Note: the PDK is modified. The flow below ran on IHP SG13G2 with a modified .lib file, in which the cells' delays, pin capacitances and power were randomly rescaled. The results are therefore not those of the original IHP SG13G2. The other PDK files (.lef, .gds, wire RC) are unchanged.

## src/rtl/hazard_ctrl_pkg.sv

```systemverilog
`default_nettype none
// ============================================================================
//  Module      : hazard_ctrl_pkg
//  Description : Shared definitions for the pipeline hazard controller:
//                the load opcode, forward-select encodings, the control
//                FSM state encoding and the per-operand forward helper.
//  Revision    : 1.0 - initial release
// ============================================================================
package hazard_ctrl_pkg;

    // RISC-V I-type load major opcode
    localparam logic [6:0] I_TYPE_LOAD = 7'b0000011;

    // Forward-select encodings
    localparam logic [1:0] FWD_NONE = 2'b00;
    localparam logic [1:0] FWD_WB   = 2'b01;
    localparam logic [1:0] FWD_MEM  = 2'b10;

    // Control FSM states
    typedef enum logic [1:0] {
        RUN        = 2'd0,
        LOAD_STALL = 2'd1,
        MEM_WAIT   = 2'd2,
        FLUSH      = 2'd3
    } ctrl_state_t;

    // Forward source for one execute operand. Mem is checked first so it wins
    // on a double match; x0 destinations never forward.
    function automatic logic [1:0] fwd_sel(
        input logic [4:0] rsrc,
        input logic [4:0] rd_mem,
        input logic       wren_mem,
        input logic [4:0] rd_wb,
        input logic       wren_wb
    );
        logic [1:0] sel;
        sel = FWD_NONE;
        if (wren_mem && (rd_mem != 5'd0) && (rd_mem == rsrc)) begin
            sel = FWD_MEM;
        end else if (wren_wb && (rd_wb != 5'd0) && (rd_wb == rsrc)) begin
            sel = FWD_WB;
        end
        return sel;
    endfunction

endpackage
`default_nettype wire

```

## src/rtl/hazard_ctrl_forward_unit.sv

```systemverilog
`default_nettype none
// ============================================================================
//  Module      : forward_unit
//  Description : Combinational operand-forward selection for both execute
//                source operands.
//  Ports       : i_rsrc1_exec/i_rsrc2_exec - execute source registers
//                i_rd_mem/i_wren_mem       - memory-stage destination
//                i_rd_wb/i_wren_wb         - writeback-stage destination
//                o_fwd_a/o_fwd_b           - forward selects (00/01 WB/10 Mem)
//  Revision    : 1.0 - initial release
// ============================================================================
module forward_unit
    import hazard_ctrl_pkg::*;
(
    input  logic [4:0] i_rsrc1_exec,
    input  logic [4:0] i_rsrc2_exec,
    input  logic [4:0] i_rd_mem,
    input  logic       i_wren_mem,
    input  logic [4:0] i_rd_wb,
    input  logic       i_wren_wb,
    output logic [1:0] o_fwd_a,
    output logic [1:0] o_fwd_b
);

    assign o_fwd_a = fwd_sel(i_rsrc1_exec, i_rd_mem, i_wren_mem, i_rd_wb, i_wren_wb);
    assign o_fwd_b = fwd_sel(i_rsrc2_exec, i_rd_mem, i_wren_mem, i_rd_wb, i_wren_wb);

endmodule
`default_nettype wire

```

## src/rtl/hazard_ctrl.sv

```systemverilog
`default_nettype none
// ============================================================================
//  Module      : hazard_ctrl
//  Description : Pipeline hazard controller. Produces operand-forward selects
//                and the stall / bubble / flush / freeze controls from a
//                four-state FSM (RUN, LOAD_STALL, MEM_WAIT, FLUSH).
//                Event priority: wait_Mem > branch_taken_Exec > load-use.
//  Ports       : clock, reset            - clock, sync active-high reset
//                *_Dec, *_Exec, *_Mem, *_WB - pipeline stage register info
//                branch_taken_Exec, wait_Mem - redirect / memory-busy events
//                forward_select_A/B      - forward selects
//                stall_Fetch, stall_Dec, bubble_Exec, flush_Dec, freeze_all
//                ctrl_state              - current FSM state (debug)
//  Config      : HAZARD_PERF_CNT_EN adds saturating stall_count/flush_count.
//  Revision    : 1.0 - initial release
// ============================================================================
module hazard_ctrl
    import hazard_ctrl_pkg::*;
(
    input  logic       clock,
    input  logic       reset,
    input  logic [4:0] Rsrc1_Dec,
    input  logic [4:0] Rsrc2_Dec,
    input  logic       rs1_used_Dec,
    input  logic       rs2_used_Dec,
    input  logic [4:0] Rsrc1_Exec,
    input  logic [4:0] Rsrc2_Exec,
    input  logic [4:0] Rd_Exec,
    input  logic       wrEn_Exec,
    input  logic [6:0] opcode_Exec,
    input  logic [4:0] Rd_Mem,
    input  logic       wrEn_Mem,
    input  logic [4:0] Rd_WB,
    input  logic       wrEn_WB,
    input  logic       branch_taken_Exec,
    input  logic       wait_Mem,
    output logic [1:0] forward_select_A,
    output logic [1:0] forward_select_B,
    output logic       stall_Fetch,
    output logic       stall_Dec,
    output logic       bubble_Exec,
    output logic       flush_Dec,
    output logic       freeze_all,
    output logic [1:0] ctrl_state
`ifdef HAZARD_PERF_CNT_EN
    ,
    output logic [31:0] stall_count,
    output logic [31:0] flush_count
`endif
);

    ctrl_state_t r_state;
    ctrl_state_t w_state_next;
    logic        r_branch_pend;
    logic        w_branch_pend_next;
    logic [1:0]  w_fwd_a;
    logic [1:0]  w_fwd_b;
    logic        w_load_use;

    forward_unit u_forward_unit (
        .i_rsrc1_exec (Rsrc1_Exec),
        .i_rsrc2_exec (Rsrc2_Exec),
        .i_rd_mem     (Rd_Mem),
        .i_wren_mem   (wrEn_Mem),
        .i_rd_wb      (Rd_WB),
        .i_wren_wb    (wrEn_WB),
        .o_fwd_a      (w_fwd_a),
        .o_fwd_b      (w_fwd_b)
    );

    assign forward_select_A = reset ? FWD_NONE : w_fwd_a;
    assign forward_select_B = reset ? FWD_NONE : w_fwd_b;
    assign ctrl_state       = r_state;

    // Load in execute whose destination feeds a source the decode stage reads
    assign w_load_use = (opcode_Exec == I_TYPE_LOAD) && wrEn_Exec && (Rd_Exec != 5'd0) &&
                        ((rs1_used_Dec && (Rd_Exec == Rsrc1_Dec)) ||
                         (rs2_used_Dec && (Rd_Exec == Rsrc2_Dec)));

    always_ff @(posedge clock) begin
        if (reset) begin
            r_state       <= RUN;
            r_branch_pend <= 1'b0;
        end else begin
            r_state       <= w_state_next;
            r_branch_pend <= w_branch_pend_next;
        end
    end

    always_comb begin
        w_state_next       = r_state;
        w_branch_pend_next = r_branch_pend;
        stall_Fetch        = 1'b0;
        stall_Dec          = 1'b0;
        bubble_Exec        = 1'b0;
        flush_Dec          = 1'b0;
        freeze_all         = 1'b0;

        if (reset) begin
            w_state_next       = RUN;
            w_branch_pend_next = 1'b0;
        end else if (wait_Mem) begin
            // Everything holds; a redirect arriving now is remembered and
            // applied once memory is ready.
            freeze_all   = 1'b1;
            stall_Fetch  = 1'b1;
            stall_Dec    = 1'b1;
            w_state_next = MEM_WAIT;
            if (branch_taken_Exec) begin
                w_branch_pend_next = 1'b1;
            end
        end else begin
            case (r_state)
                RUN: begin
                    if (branch_taken_Exec) begin
                        flush_Dec    = 1'b1;
                        bubble_Exec  = 1'b1;
                        w_state_next = FLUSH;
                    end else if (w_load_use) begin
                        stall_Fetch  = 1'b1;
                        stall_Dec    = 1'b1;
                        bubble_Exec  = 1'b1;
                        w_state_next = LOAD_STALL;
                    end
                end
                LOAD_STALL: begin
                    // The load has moved on; the consumer still seen in
                    // decode must not trigger a second bubble.
                    if (branch_taken_Exec) begin
                        flush_Dec    = 1'b1;
                        bubble_Exec  = 1'b1;
                        w_state_next = FLUSH;
                    end else begin
                        w_state_next = RUN;
                    end
                end
                MEM_WAIT: begin
                    if (r_branch_pend || branch_taken_Exec) begin
                        flush_Dec          = 1'b1;
                        bubble_Exec        = 1'b1;
                        w_branch_pend_next = 1'b0;
                        w_state_next       = FLUSH;
                    end else if (w_load_use) begin
                        stall_Fetch  = 1'b1;
                        stall_Dec    = 1'b1;
                        bubble_Exec  = 1'b1;
                        w_state_next = LOAD_STALL;
                    end else begin
                        w_state_next = RUN;
                    end
                end
                FLUSH: begin
                    // Decode holds a killed instruction; ignore its hazards.
                    w_state_next = RUN;
                end
                default: begin
                    w_state_next = RUN;
                end
            endcase
        end
    end

`ifdef HAZARD_PERF_CNT_EN
    localparam logic [31:0] c_CNT_MAX = 32'hFFFF_FFFF;

    logic [31:0] r_stall_count;
    logic [31:0] r_flush_count;

    always_ff @(posedge clock) begin
        if (reset) begin
            r_stall_count <= 32'd0;
            r_flush_count <= 32'd0;
        end else begin
            if (stall_Dec && (r_stall_count != c_CNT_MAX)) begin
                r_stall_count <= r_stall_count + 32'd1;
            end
            if (flush_Dec && (r_flush_count != c_CNT_MAX)) begin
                r_flush_count <= r_flush_count + 32'd1;
            end
        end
    end

    assign stall_count = r_stall_count;
    assign flush_count = r_flush_count;
`endif

endmodule
`default_nettype wire
```

## config.mk

```make
export PLATFORM = ihp-sg13g2
export DESIGN_NAME = hazard_ctrl
export DESIGN_NICKNAME = d
export VERILOG_FILES = /design/src/rtl/hazard_ctrl_pkg.sv /design/src/rtl/hazard_ctrl_forward_unit.sv /design/src/rtl/hazard_ctrl.sv
export SDC_FILE = /design/constraint.sdc
export NUM_CORES = 1
export LEC_CHECK = 0
export ABC_AREA = 1
export BUFFER_PORTS_ARGS = -buffer_cell sg13g2_buf_2
export CORE_AREA = 18 18 81 84
export CTS_CLUSTER_DIAMETER = 80
export DETAILED_ROUTE_END_ITERATION = 16
export DIE_AREA = 0 0 99 102
export LIB_FILES = /design/modified/sg13g2_stdcell_typ_1p20V_25C.lib
export PLACE_DENSITY = 0.73
export SLEW_MARGIN = 15
export SYNTH_ARGS = -nofsm -noshare
export SYNTH_HDL_FRONTEND = slang
export SYNTH_SLANG_ARGS = --single-unit
```

## constraint.sdc

```tcl
create_clock -name clock -period 0.9 [get_ports clock]
set_clock_uncertainty 0.05 [all_clocks]
set_input_delay 0.045 -clock clock [delete_from_list [all_inputs] [get_ports clock]]
set_output_delay 0.045 -clock clock [all_outputs]
set_load 0.005 [all_outputs]
```

## ihp-sg13g2_excerpts/config.mk

```make
# From ihp-sg13g2/config.mk (excerpt)
# A value set with ?= is a default, which the design's own settings replace.
export DONT_USE_CELLS += \
sg13g2_lgcp_1 \
sg13g2_sighold \
sg13g2_slgcp_1 \
sg13g2_dfrbp_2
export IO_PLACER_V ?= Metal2
export IO_PLACER_H ?= Metal3
export CORE_MARGIN ?= 17.5
export PLACE_DENSITY ?= 0.65
export MIN_ROUTING_LAYER    ?= Metal2
export MAX_ROUTING_LAYER    ?= Metal5
```

## ihp-sg13g2_excerpts/tech.lef

```lef
# From ihp-sg13g2/lef/sg13g2_tech.lef (excerpt)
LAYER Metal2
  TYPE ROUTING ;
  DIRECTION VERTICAL ;
  PITCH 0.48 ;
  WIDTH 0.20 ;
END Metal2
LAYER Metal3
  TYPE ROUTING ;
  DIRECTION HORIZONTAL ;
  PITCH 0.42 ;
  WIDTH 0.20 ;
END Metal3
LAYER Metal4
  TYPE ROUTING ;
  DIRECTION VERTICAL ;
  PITCH 0.48 ;
  WIDTH 0.20 ;
END Metal4
LAYER Metal5
  TYPE ROUTING ;
  DIRECTION HORIZONTAL ;
  PITCH 0.42 ;
  WIDTH 0.20 ;
END Metal5
# From ihp-sg13g2/lef/sg13g2_stdcell.lef (excerpt)
SITE CoreSite
  CLASS CORE ;
  SIZE 0.48 BY 3.78 ;
END CoreSite
```

## ihp-sg13g2_excerpts/setRC.tcl

```tcl
# From ihp-sg13g2/setRC.tcl (excerpt)
# Resistance in kohm and capacitance in pF, per um of wire. Final timing uses extracted values instead.
set_layer_rc -layer Metal2 -resistance 2.53519E-03 -capacitance 1.69121E-04
set_layer_rc -layer Metal3 -resistance 1.54329E-03 -capacitance 1.82832E-04
set_layer_rc -layer Metal4 -resistance 6.31424E-04 -capacitance 1.66454E-04
set_layer_rc -layer Metal5 -resistance 6.84051E-04 -capacitance 8.57431E-05
set_wire_rc -signal -resistance 2.07259E-03 -capacitance 1.73072E-04
set_wire_rc -clock -resistance 2.48603E-03 -capacitance 1.44812E-04
```

## ihp-sg13g2_excerpts/modified/cells.lib

```liberty
/* modified .lib: these are not the original PDK's values */
/* An excerpt, not the whole library; the values are the modified ones that the flow read. It holds,
   for a selection of cell families, the type with the most instances after synthesis. It also
   covers part of the worst setup path after layout. Delay tables are given for some arcs of that
   path, cut to the rows and columns near its slews and loads. Further tables are examples, with
   their first few index points only. Other cells, attributes and tables are omitted. */
/* /design/modified/sg13g2_stdcell_typ_1p20V_25C.lib (modified) */
library (sg13g2_stdcell_typ_1p20V_25C) {
  delay_model : table_lookup;
  capacitive_load_unit (1,pf);
  leakage_power_unit : "1pW";
  time_unit : "1ns";
  voltage_unit : "1V";
  nom_voltage : 1.2;
  power_lut_template (POWER_7x7ds1) {
    variable_1 : input_transition_time;
    variable_2 : total_output_net_capacitance;
  }
  lu_table_template (TIMING_DELAY_7x7ds1) {
    variable_1 : input_net_transition;
    variable_2 : total_output_net_capacitance;
  }
  power_lut_template (passive_POWER_7x1ds1) {
    variable_1 : input_transition_time;
  }
  cell (sg13g2_a21oi_1) {
    area : 9.072;
    cell_leakage_power : 162.557;
    pin (Y) {
      direction : "output";
      function : "!((A1*A2)+B1)";
      max_capacitance : 0.3;
    }
    pin (A1) {
      direction : "input";
      capacitance : 0.00286322;
    }
    pin (A2) {
      direction : "input";
      capacitance : 0.00289702;
    }
    pin (B1) {
      direction : "input";
      capacitance : 0.00273438;
    }
  }
  cell (sg13g2_a21oi_2) {
    area : 14.5152;
    pin (Y) {
      direction : "output";
      function : "!((A1*A2)+B1)";
      max_capacitance : 0.6;
      timing () {
        related_pin : "A1";
        timing_sense : negative_unate;
        timing_type : combinational;
        cell_fall (TIMING_DELAY_7x7ds1) {
          index_1 ("0.0186, 0.0966");
          index_2 ("0.001, 0.0468");
          values ( \
            "0.0256271, 0.0948766", \
            "0.045244, 0.124719" \
          );
        }
      }
    }
    pin (A1) {
      direction : "input";
      capacitance : 0.00552239;
    }
    pin (A2) {
      direction : "input";
      capacitance : 0.00577627;
    }
    pin (B1) {
      direction : "input";
      capacitance : 0.0053581;
    }
  }
  cell (sg13g2_and2_1) {
    area : 9.072;
    cell_leakage_power : 152.747;
    pin (X) {
      direction : "output";
      function : "(A*B)";
      max_capacitance : 0.3;
      timing () {
        related_pin : "A";
        timing_sense : positive_unate;
        timing_type : combinational;
        cell_rise (TIMING_DELAY_7x7ds1) {
          index_1 ("0.0186, 0.0966");
          index_2 ("0.001, 0.0234");
          values ( \
            "0.051712, 0.105364", \
            "0.07682, 0.131231" \
          );
        }
      }
    }
    pin (A) {
      direction : "input";
      capacitance : 0.00239001;
    }
    pin (B) {
      direction : "input";
      capacitance : 0.00238395;
    }
  }
  cell (sg13g2_buf_1) {
    area : 7.2576;
    cell_leakage_power : 120.246;
    pin (X) {
      direction : "output";
      function : "A";
      max_capacitance : 0.3;
      timing () {
        related_pin : "A";
        timing_sense : positive_unate;
        timing_type : combinational;
        cell_rise (TIMING_DELAY_7x7ds1) {
          index_1 ("0.0186, 0.0966, 0.174");
          index_2 ("0.001, 0.0234, 0.039");
          values ( \
            "0.0492039, 0.114162, 0.157302", \
            "0.0821446, 0.147736, 0.190946", \
            "0.10275, 0.169071, 0.2122" \
          );
        }
      }
    }
    pin (A) {
      direction : "input";
      capacitance : 0.00178808;
    }
  }
  cell (sg13g2_dfrbpq_1) {
    area : 48.9888;
    cell_leakage_power : 740.248;
    pin (Q) {
      direction : "output";
      function : "IQ";
      max_capacitance : 0.3;
    }
    pin (CLK) {
      direction : "input";
      capacitance : 0.00229883;
      internal_power () {
        rise_power (passive_POWER_7x1ds1) {
          index_1 ("0.0186, 0.0966");
          values ( \
            "0.00916884, 0.00884821" \
          );
        }
      }
    }
    pin (D) {
      direction : "input";
      capacitance : 0.00117828;
    }
    pin (RESET_B) {
      direction : "input";
      capacitance : 0.00422193;
    }
    ff (IQ,IQN) {
      clear : "RESET_B'";
      clocked_on : "CLK";
      next_state : "D";
    }
  }
  cell (sg13g2_dfrbpq_2) {
    area : 50.8032;
    pin (Q) {
      direction : "output";
      function : "IQ";
      max_capacitance : 0.6;
      timing () {
        related_pin : "CLK";
        timing_sense : non_unate;
        timing_type : rising_edge;
        cell_rise (TIMING_DELAY_7x7ds1) {
          index_1 ("0.0186, 0.0966");
          index_2 ("0.001, 0.0468, 0.078");
          values ( \
            "0.152406, 0.217713, 0.257352", \
            "0.186575, 0.251874, 0.291483" \
          );
        }
      }
    }
    pin (CLK) {
      direction : "input";
      capacitance : 0.00230662;
    }
    pin (D) {
      direction : "input";
      capacitance : 0.00118132;
    }
    pin (RESET_B) {
      direction : "input";
      capacitance : 0.0042585;
    }
    ff (IQ,IQN) {
      clear : "RESET_B'";
      clocked_on : "CLK";
      next_state : "D";
    }
  }
  cell (sg13g2_inv_1) {
    area : 5.4432;
    cell_leakage_power : 101.435;
    pin (Y) {
      direction : "output";
      function : "!(A)";
      max_capacitance : 0.3;
      internal_power () {
        related_pin : "A";
        rise_power (POWER_7x7ds1) {
          index_1 ("0.0186, 0.0966, 0.174");
          index_2 ("0.001, 0.0234");
          values ( \
            "0.000880655, 0.00113247", \
            "0.000880394, 0.000992293", \
            "0.000986812, 0.000959987" \
          );
        }
      }
    }
    pin (A) {
      direction : "input";
      capacitance : 0.00298215;
    }
  }
  cell (sg13g2_inv_2) {
    area : 7.2576;
    pin (Y) {
      direction : "output";
      function : "!(A)";
      max_capacitance : 0.6;
      timing () {
        related_pin : "A";
        timing_sense : negative_unate;
        timing_type : combinational;
        cell_fall (TIMING_DELAY_7x7ds1) {
          index_1 ("0.0186, 0.0966");
          index_2 ("0.001, 0.0468");
          values ( \
            "0.0143613, 0.0594835", \
            "0.028401, 0.0973167" \
          );
        }
      }
    }
    pin (A) {
      direction : "input";
      capacitance : 0.00590188;
    }
  }
  cell (sg13g2_nand2_1) {
    area : 7.2576;
    cell_leakage_power : 123.493;
    pin (Y) {
      direction : "output";
      function : "!(A*B)";
      max_capacitance : 0.3;
    }
    pin (A) {
      direction : "input";
      capacitance : 0.00274163;
    }
    pin (B) {
      direction : "input";
      capacitance : 0.00282921;
    }
  }
  cell (sg13g2_nand2_2) {
    area : 10.8864;
    pin (Y) {
      direction : "output";
      function : "!(A*B)";
      max_capacitance : 0.6;
      timing () {
        related_pin : "A";
        timing_sense : negative_unate;
        timing_type : combinational;
        cell_rise (TIMING_DELAY_7x7ds1) {
          index_1 ("0.0186, 0.0966, 0.174");
          index_2 ("0.001, 0.0468");
          values ( \
            "0.0204448, 0.0866931", \
            "0.0389719, 0.129352", \
            "0.0479238, 0.162963" \
          );
        }
      }
    }
    pin (A) {
      direction : "input";
      capacitance : 0.00531204;
    }
    pin (B) {
      direction : "input";
      capacitance : 0.00542747;
    }
  }
  cell (sg13g2_nor2_1) {
    area : 7.2576;
    cell_leakage_power : 127.702;
    pin (Y) {
      direction : "output";
      function : "!(A+B)";
      max_capacitance : 0.3;
    }
    pin (A) {
      direction : "input";
      capacitance : 0.00307109;
    }
    pin (B) {
      direction : "input";
      capacitance : 0.00294825;
    }
  }
  cell (sg13g2_nor3_2) {
    area : 16.3296;
    pin (Y) {
      direction : "output";
      function : "!(A+B+C)";
      max_capacitance : 0.6;
      timing () {
        related_pin : "B";
        timing_sense : negative_unate;
        timing_type : combinational;
        cell_rise (TIMING_DELAY_7x7ds1) {
          index_1 ("0.0186, 0.0966");
          index_2 ("0.001, 0.0468, 0.078");
          values ( \
            "0.0744021, 0.309804, 0.467642", \
            "0.10263, 0.343261, 0.501722" \
          );
        }
      }
    }
    pin (A) {
      direction : "input";
      capacitance : 0.00581729;
    }
    pin (B) {
      direction : "input";
      capacitance : 0.00580932;
    }
    pin (C) {
      direction : "input";
      capacitance : 0.00562757;
    }
  }
  cell (sg13g2_o21ai_1) {
    area : 9.072;
    cell_leakage_power : 177.296;
    pin (Y) {
      direction : "output";
      function : "!((A1+A2)*B1)";
      max_capacitance : 0.3;
      timing () {
        related_pin : "A1";
        timing_sense : negative_unate;
        timing_type : combinational;
        cell_rise (TIMING_DELAY_7x7ds1) {
          index_1 ("0.0186, 0.0966, 0.174");
          index_2 ("0.001, 0.0234");
          values ( \
            "0.0641678, 0.214682", \
            "0.0915344, 0.245791", \
            "0.109329, 0.272414" \
          );
        }
      }
    }
    pin (A1) {
      direction : "input";
      capacitance : 0.00269724;
    }
    pin (A2) {
      direction : "input";
      capacitance : 0.00267248;
    }
    pin (B1) {
      direction : "input";
      capacitance : 0.0025677;
    }
  }
  cell (sg13g2_or3_1) {
    area : 12.7008;
    cell_leakage_power : 215.804;
    pin (X) {
      direction : "output";
      function : "(A+B+C)";
      max_capacitance : 0.3;
      timing () {
        related_pin : "A";
        timing_sense : positive_unate;
        timing_type : combinational;
        cell_rise (TIMING_DELAY_7x7ds1) {
          index_1 ("0.0186, 0.0966, 0.174");
          index_2 ("0.001, 0.0234");
          values ( \
            "0.0438984, 0.089894", \
            "0.0717006, 0.117964", \
            "0.0906025, 0.137609" \
          );
        }
      }
    }
    pin (A) {
      direction : "input";
      capacitance : 0.0025164;
    }
    pin (B) {
      direction : "input";
      capacitance : 0.0024518;
    }
    pin (C) {
      direction : "input";
      capacitance : 0.00233099;
    }
  }
  cell (sg13g2_tiehi) {
    area : 7.2576;
    cell_leakage_power : 102.777;
    pin (L_HI) {
      direction : "output";
      function : "1";
    }
  }
  cell (sg13g2_xnor2_1) {
    area : 14.5152;
    cell_leakage_power : 446.016;
    pin (Y) {
      direction : "output";
      function : "!(A^B)";
      max_capacitance : 0.3;
      timing () {
        related_pin : "A";
        timing_sense : non_unate;
        timing_type : combinational;
        cell_rise (TIMING_DELAY_7x7ds1) {
          index_1 ("0.0186, 0.0966");
          index_2 ("0.001, 0.0234, 0.039");
          values ( \
            "0.0511323, 0.17523, 0.259766", \
            "0.0770215, 0.205468, 0.290346" \
          );
        }
      }
      internal_power () {
        related_pin : "B";
        rise_power (POWER_7x7ds1) {
          index_1 ("0.0186, 0.0966");
          index_2 ("0.001, 0.0234, 0.039");
          values ( \
            "0.00556826, 0.00554512, 0.00541879", \
            "0.00533223, 0.00544258, 0.00541577" \
          );
        }
      }
    }
    pin (A) {
      direction : "input";
      capacitance : 0.00421634;
    }
    pin (B) {
      direction : "input";
      capacitance : 0.00381623;
    }
  }
}
```

# results with the modified .lib
======== Word level (Yosys, flattened, before mapping) ========
Cells that the tools add are included.
operators by class
  equal/unequal tests ..................... 13
  reductions and logical operators ........ 22
  muxes and demuxes ....................... 35
operator list
  kind                                                 number
  equality test 5 bit                                  6
  2-to-1 mux 1 bit                                     22
  2-to-1 mux 2 bit                                     9
  nonzero test 5 bit                                   3
  logical AND 1 bit                                    11
  case mux 2 bit (4 select lines)                      1
  equality test 7 x 2 -> 1 bit, second input constant  1
  equality test 2 bit, second input constant           2
  != test 4 bit, second input constant                 1
  case mux 1 bit (2 select lines)                      2
  nonzero test 2 bit                                   2
  OR reduction 2 bit                                   2
  != test 3 bit, second input constant                 1
  case mux 1 bit (3 select lines)                      1
  AND reduction 3 bit                                  1
  equality test 2 x 1 -> 1 bit, second input constant  1
  zero test 2 bit                                      1
  logical OR 1 bit                                     2
  != test 2 bit, second input constant                 1
storage, ports and cells
  output and inout bits ................... 11
  bits in registers ....................... 3
  word-level logic and storage cells ...... 73
  input bits .............................. 51

======== Longest topological paths before layout ========
  word-level depth ........................ 9
  mapped depth ............................ 9
  gate-level depth less buffers ........... 8

======== Modules after synthesis ========
From an unflattened synthesis, not the netlist that was laid out.
second synthesis, totals
  cell total of the unflattened synthesis .. 130
  area, all modules ....................... 1,309.8 um2
modules (own cells, without submodules)
  module        times used  area each (um2)  sequential area each (um2)  cells each
  hazard_ctrl   1           758.3            147.0                       76
  forward_unit  1           551.6            0.0                         54

======== Least setup slack after synthesis ========
OpenSTA, ideal clock, no wires.
  path type ............................... reg-to-output
  from .................................... reg r_state[0] (netlist: ctrl_state[0])
  to ...................................... out stall_Fetch
  required time ........................... 805 ps
  setup slack ............................. 206 ps
  buffers on the path ..................... 1
  stages on the path, launching flop included .. 10
  arrival ................................. 599 ps
  cell sequence ........................... dfrbpq_1 inv_1 nand2_1 a21oi_2 nor3_2 nand2_1 inv_1 a21oi_1 inv_1 buf_1
on the way
  word-level cells in the longest chain between the ends .. 4
  elaborated cells on any way between the ends .. 5
  classes of those cells .................. 1 x eq/ne; 3 x mux; 1 x reduce/logical
ends and longest elaborated chain
  element                                                        RTL line           text
  start: declaration                                             hazard_ctrl.sv:52  ctrl_state_t r_state;
  start signal: assignment                                       hazard_ctrl.sv:85  r_state <= w_state_next;
  equality test 2 bit / zero test 2 bit (equally long branches)  --
  case mux 1 bit (2 select lines) *                              --
  2-to-1 mux 1 bit * (2 in series)                               --
  end: declaration                                               hazard_ctrl.sv:39  output logic stall_Fetch,
Mark *: on every way between the ends. The rest lies on a longest branch, timed or not.

======== Final worst setup path ========
  from .................................... reg r_state[0] (netlist: ctrl_state[0])
  to ...................................... reg r_state[0] (netlist: ctrl_state[0])
on the way
  word-level cells in the longest chain between the ends .. 2
  elaborated cells on any way between the ends .. 6
  classes of those cells .................. 4 x eq/ne; 1 x mux; 1 x reduce/logical
ends and longest elaborated chain
  element                                                                  RTL line            text
  equality test 2 bit (tied with other cells)                              hazard_ctrl.sv:113  case (r_state)
  case mux 2 bit (4 select lines) / != test 3 bit (equally long branches)  --
Several ways; a longest one is shown, not always the timed one.
A chain may end at the register's enable or synchronous reset.

======== Cells and area after synthesis, for the excerpt's cell types ========
cells by type
  cell             number  area (um2)
  inv_1            27      147.0
  nor2_1           17      123.4
  nand2_1          15      108.9
  a21oi_1          11      99.8
  xnor2_1          10      145.2
  dfrbpq_1         3       147.0
  nor3_2           2       32.7
  a21oi_2          2       29.0
  or3_1            2       25.4
  o21ai_1          2       18.1
  and2_1           1       9.1
  buf_1            1       7.3
  inv_2            1       7.3
  tiehi            1       7.3
  other types (9)  32      355.5
  total            127     1,262.7

======== Slew, load and delay along the final worst setup path ========
Extracted parasitics: loads include the wires, and delays are computed at the effective capacitance, not at the whole load.
start of the path
  path type ............................... reg-to-reg
  launch clock arrival .................... 0.1283 ns
arcs
  cell      pins      transitions   input wire delay (ns)  input transition (ns)  load capacitance (pF)  arc delay (ns)
  dfrbpq_2  CLK to Q  rise to rise  0.0000                 0.0261                 0.0146                 0.1750
  inv_2     A to Y    rise to fall  0.0002                 0.0390                 0.0094                 0.0274
  nand2_2   A to Y    fall to rise  0.0000                 0.0192                 0.0063                 0.0282
  a21oi_2   B1 to Y   rise to fall  0.0000                 0.0313                 0.0138                 0.0280
  nor3_2    B to Y    fall to rise  0.0001                 0.0418                 0.0122                 0.1408
  buf_1     A to X    rise to rise  0.0001                 0.1260                 0.0048                 0.1010
  buf_1     A to X    rise to rise  0.0001                 0.0325                 0.0039                 0.0635
  buf_1     A to X    rise to rise  0.0000                 0.0258                 0.0030                 0.0580
  buf_1     A to X    rise to rise  0.0000                 0.0222                 0.0064                 0.0665
  a21oi_2   A1 to Y   rise to fall  0.0001                 0.0349                 0.0042                 0.0347
end of the path
  arrival ................................. 0.8520 ns
  required time ........................... 0.8728 ns
  setup slack ............................. 0.0208 ns

# results with the modified .lib
==> impl_results.md <==
* Status: finished clean
* Iteration-0 DRC Markers at 34
* Multi-input gate area at 956.2 um^2
* Cell area after layout at ~1900 um^2
* Area leader, netlist: dfrbpq_1
* Max FO, Critical Path at 3
* First-pass GRT wire length at 5.644 mm
* Pwr/cell area at 267.2 nW/um^2
* DRC violation count after routing at 0
* Register area share after synthesis at 11.64%
* Clock buffer count from CTS at 3
* Crit path cell chain: inv_2 -> nand2_2 -> a21oi_2 -> nor3_2 -> buf_1 -> buf_1 -> buf_1 -> buf_1 -> a21oi_2
* Top post-synthesis cells by area: dfrbpq_1, inv_1, xnor2_1, xor2_1, nor2_1
* Hold crit path type: in -> reg
* Max-fanout violation count at 0
* Share of layout cells above drive strength 1 at 36.63%
* Vias in the first global route at 940
* Ys flop type: dfrbpq_1
* Num Clock Sinks at 3
* Die Area at 10100 um^2
* Max clock buf depth at 2
* Metal3 wire length at about 1.3 mm
* Initial antenna violation count at 0
* Number of port buffers at 61
* Minimum clock period at 0.8792 ns
* CP Buf/Inv Count at 5
* Seq cells post-synth at 3
* Final Hold Vio Count at 0
* Antenna Cells at 0
* Metal4 WL at 28 um
* Core area at about 4000 um^2
* Arrival time at the worst endpoint at 0.85 ns
* Ys Warns at 1
* Vias post-DR at 927
* Worst path slowest cell: dfrbpq_2
* Max IR drop VDD at 0.0009632 V
* Final setup margin at slightly above 0.02 ns
* Die Ht at between 100 and 150 um
* Final period utilization at 97.69%
* Leakage at 225.5 nW
* Metal2 WL at 2.516 mm
* Area delta synth->final at 53.45%
* Worst-Margin Slew at 0.1403 ns
* Slew Viols, Final at 0
* Post-Route WL at 3.827 mm
* Max-cap viol count at 0
* WP data required at 0.87 ns
* Pre-Repair DR Iteration Count at 4
* Most common cell on crit path: buf_1
* Hold_buf cts at 0
* Via/cell ratio at 4.589
* FF+latch area at 148.8 um^2
* Layout fillers at roughly 290
* Die Span X at between 90 and 100 um
* H-tree Lvls at 1
* RSZ-0062 raised after global routing: true
* Unique masters post-synth at 23
* GP Congestion at 0.5101
* Routed WL per cell at ~19 um
* # setup viols final at 0
* Slew headroom at 94.40%
* Max frequency at 1137 MHz
* Slowest stage delay, CP at 0.18 ns
* Worst Setup End Kind: flop
* Synthesized cell area at approximately 1300 um^2
* Power Total at between 500 and 600 uW
* Clock root buffer: buf_2
* Skew-Pair Late Insertion Delay at 0.13 ns
* Total track usage at between 5 and 6%
* Fin nets at 254
* Mapped Cells at 127
* Largest net degree at the start of global routing at 7
* Remaining antenna violation count at 0
* Grt ovf at 0
* Syn avg cell area at ~9.9 um^2
* Clock-pin slew on the worst setup and hold paths at 0.03 ns
* Post-Place Worst Slack at 0.1719 ns
* Num ports at 62
* Row cnt at 17
* Most frequent cells in the layout: buf_2, inv_1, nor2_1
* Crit-path leading delay family: buffers and inverters
* Setup CP Type: reg -> reg
* Commonest non-fill, non-tap cell in the layout: buf_2
* Post-synth top area share at about an eighth
* # Taps at 0
* Starting Density at 31.49%
* CTS tree: built
* HPWL Detailed at approximately 3.4 mm
* Worst Setup Start Kind: flop
* DP Area at 1823 um^2
## metal layers
metal,part of all wire [%],global-route usage (%),up-vias
Metal1,-,-,548
Metal2,66,14.10,367
Metal3,33,6.986,12
Metal4,0.73,0,0
Metal5,0,0,-
## report_power, final
part           switching (mW)  internal (mW)  total [mW]
combinational           0.113          0.119       0.231
sequential            0.00413          0.159       0.163
clock                  0.0358         0.0876       0.124
## through the flow
stage,utilization (%),TNS [ns],hold slack [ns],cells
global placement,45.48,0,0.1441,189
detailed placement,45.48,0,0.1437,189
finish,48.33,0,0.01053,202
floorplan,-,0,0.03819,129
CTS,46.38,0,0.006927,193
global route,48.33,-0.1558,0.01226,202
## cell type report
type | instances | share of cell area [%]
clock buffers | 4 | 1.873
repair buffers | 70 | 31.93
flip-flops and latches | 3 | 7.678
multi-input cells | 94 | 49.34
inverters | 28 | 8.052
tie cells | 3 | 1.124
## state kept, by name, indices dropped and copies added, names as in the netlist
| name | flops |
|---|---|
| ctrl_state | 2 |
| r_branch_pend | 1 |
## cells by family after synthesis
group,after synthesis,synth area share [%]
other,1,0.5748
XOR/XNOR,19,21.84
buffers and inverters,29,12.79
AND/OR/NAND/NOR,56,38.08
AO/OA/AOI/OAI,19,15.08
flip-flops,3,11.64
## path summary, 6_finish.rpt
path / from / end / slack [ns] / cells past startpoint
worst max register to register: ctrl_state[0]$_SDFFE_PP0P_ / ctrl_state[0]$_SDFFE_PP0P_ / 0.02 / 9
worst max-delay path: ctrl_state[0]$_SDFFE_PP0P_ / ctrl_state[0]$_SDFFE_PP0P_ / 0.02 / 9
worst min register to register: r_branch_pend$_SDFFE_PP0P_ / r_branch_pend$_SDFFE_PP0P_ / 0.23 / 2
worst min-delay path: reset / ctrl_state[1]$_SDFFE_PP0P_ / 0.01 / 2
## Yosys cell counts, types with 3 or more instances
library cell,n
xor2_1,9
nand4_1,3
nor3_1,4
inv_1,27
nand2_1,15
nand3_1,7
a21oi_1,11
dfrbpq_1,3
nor2_1,17
a22oi_1,4
xnor2_1,10
## repair_timing
item,in CTS,in global routing
setup buffers,0,9
resized for setup,0,4
setup endpoints to repair,0,2
No activity file was read; power rests on OpenSTA's default activity.
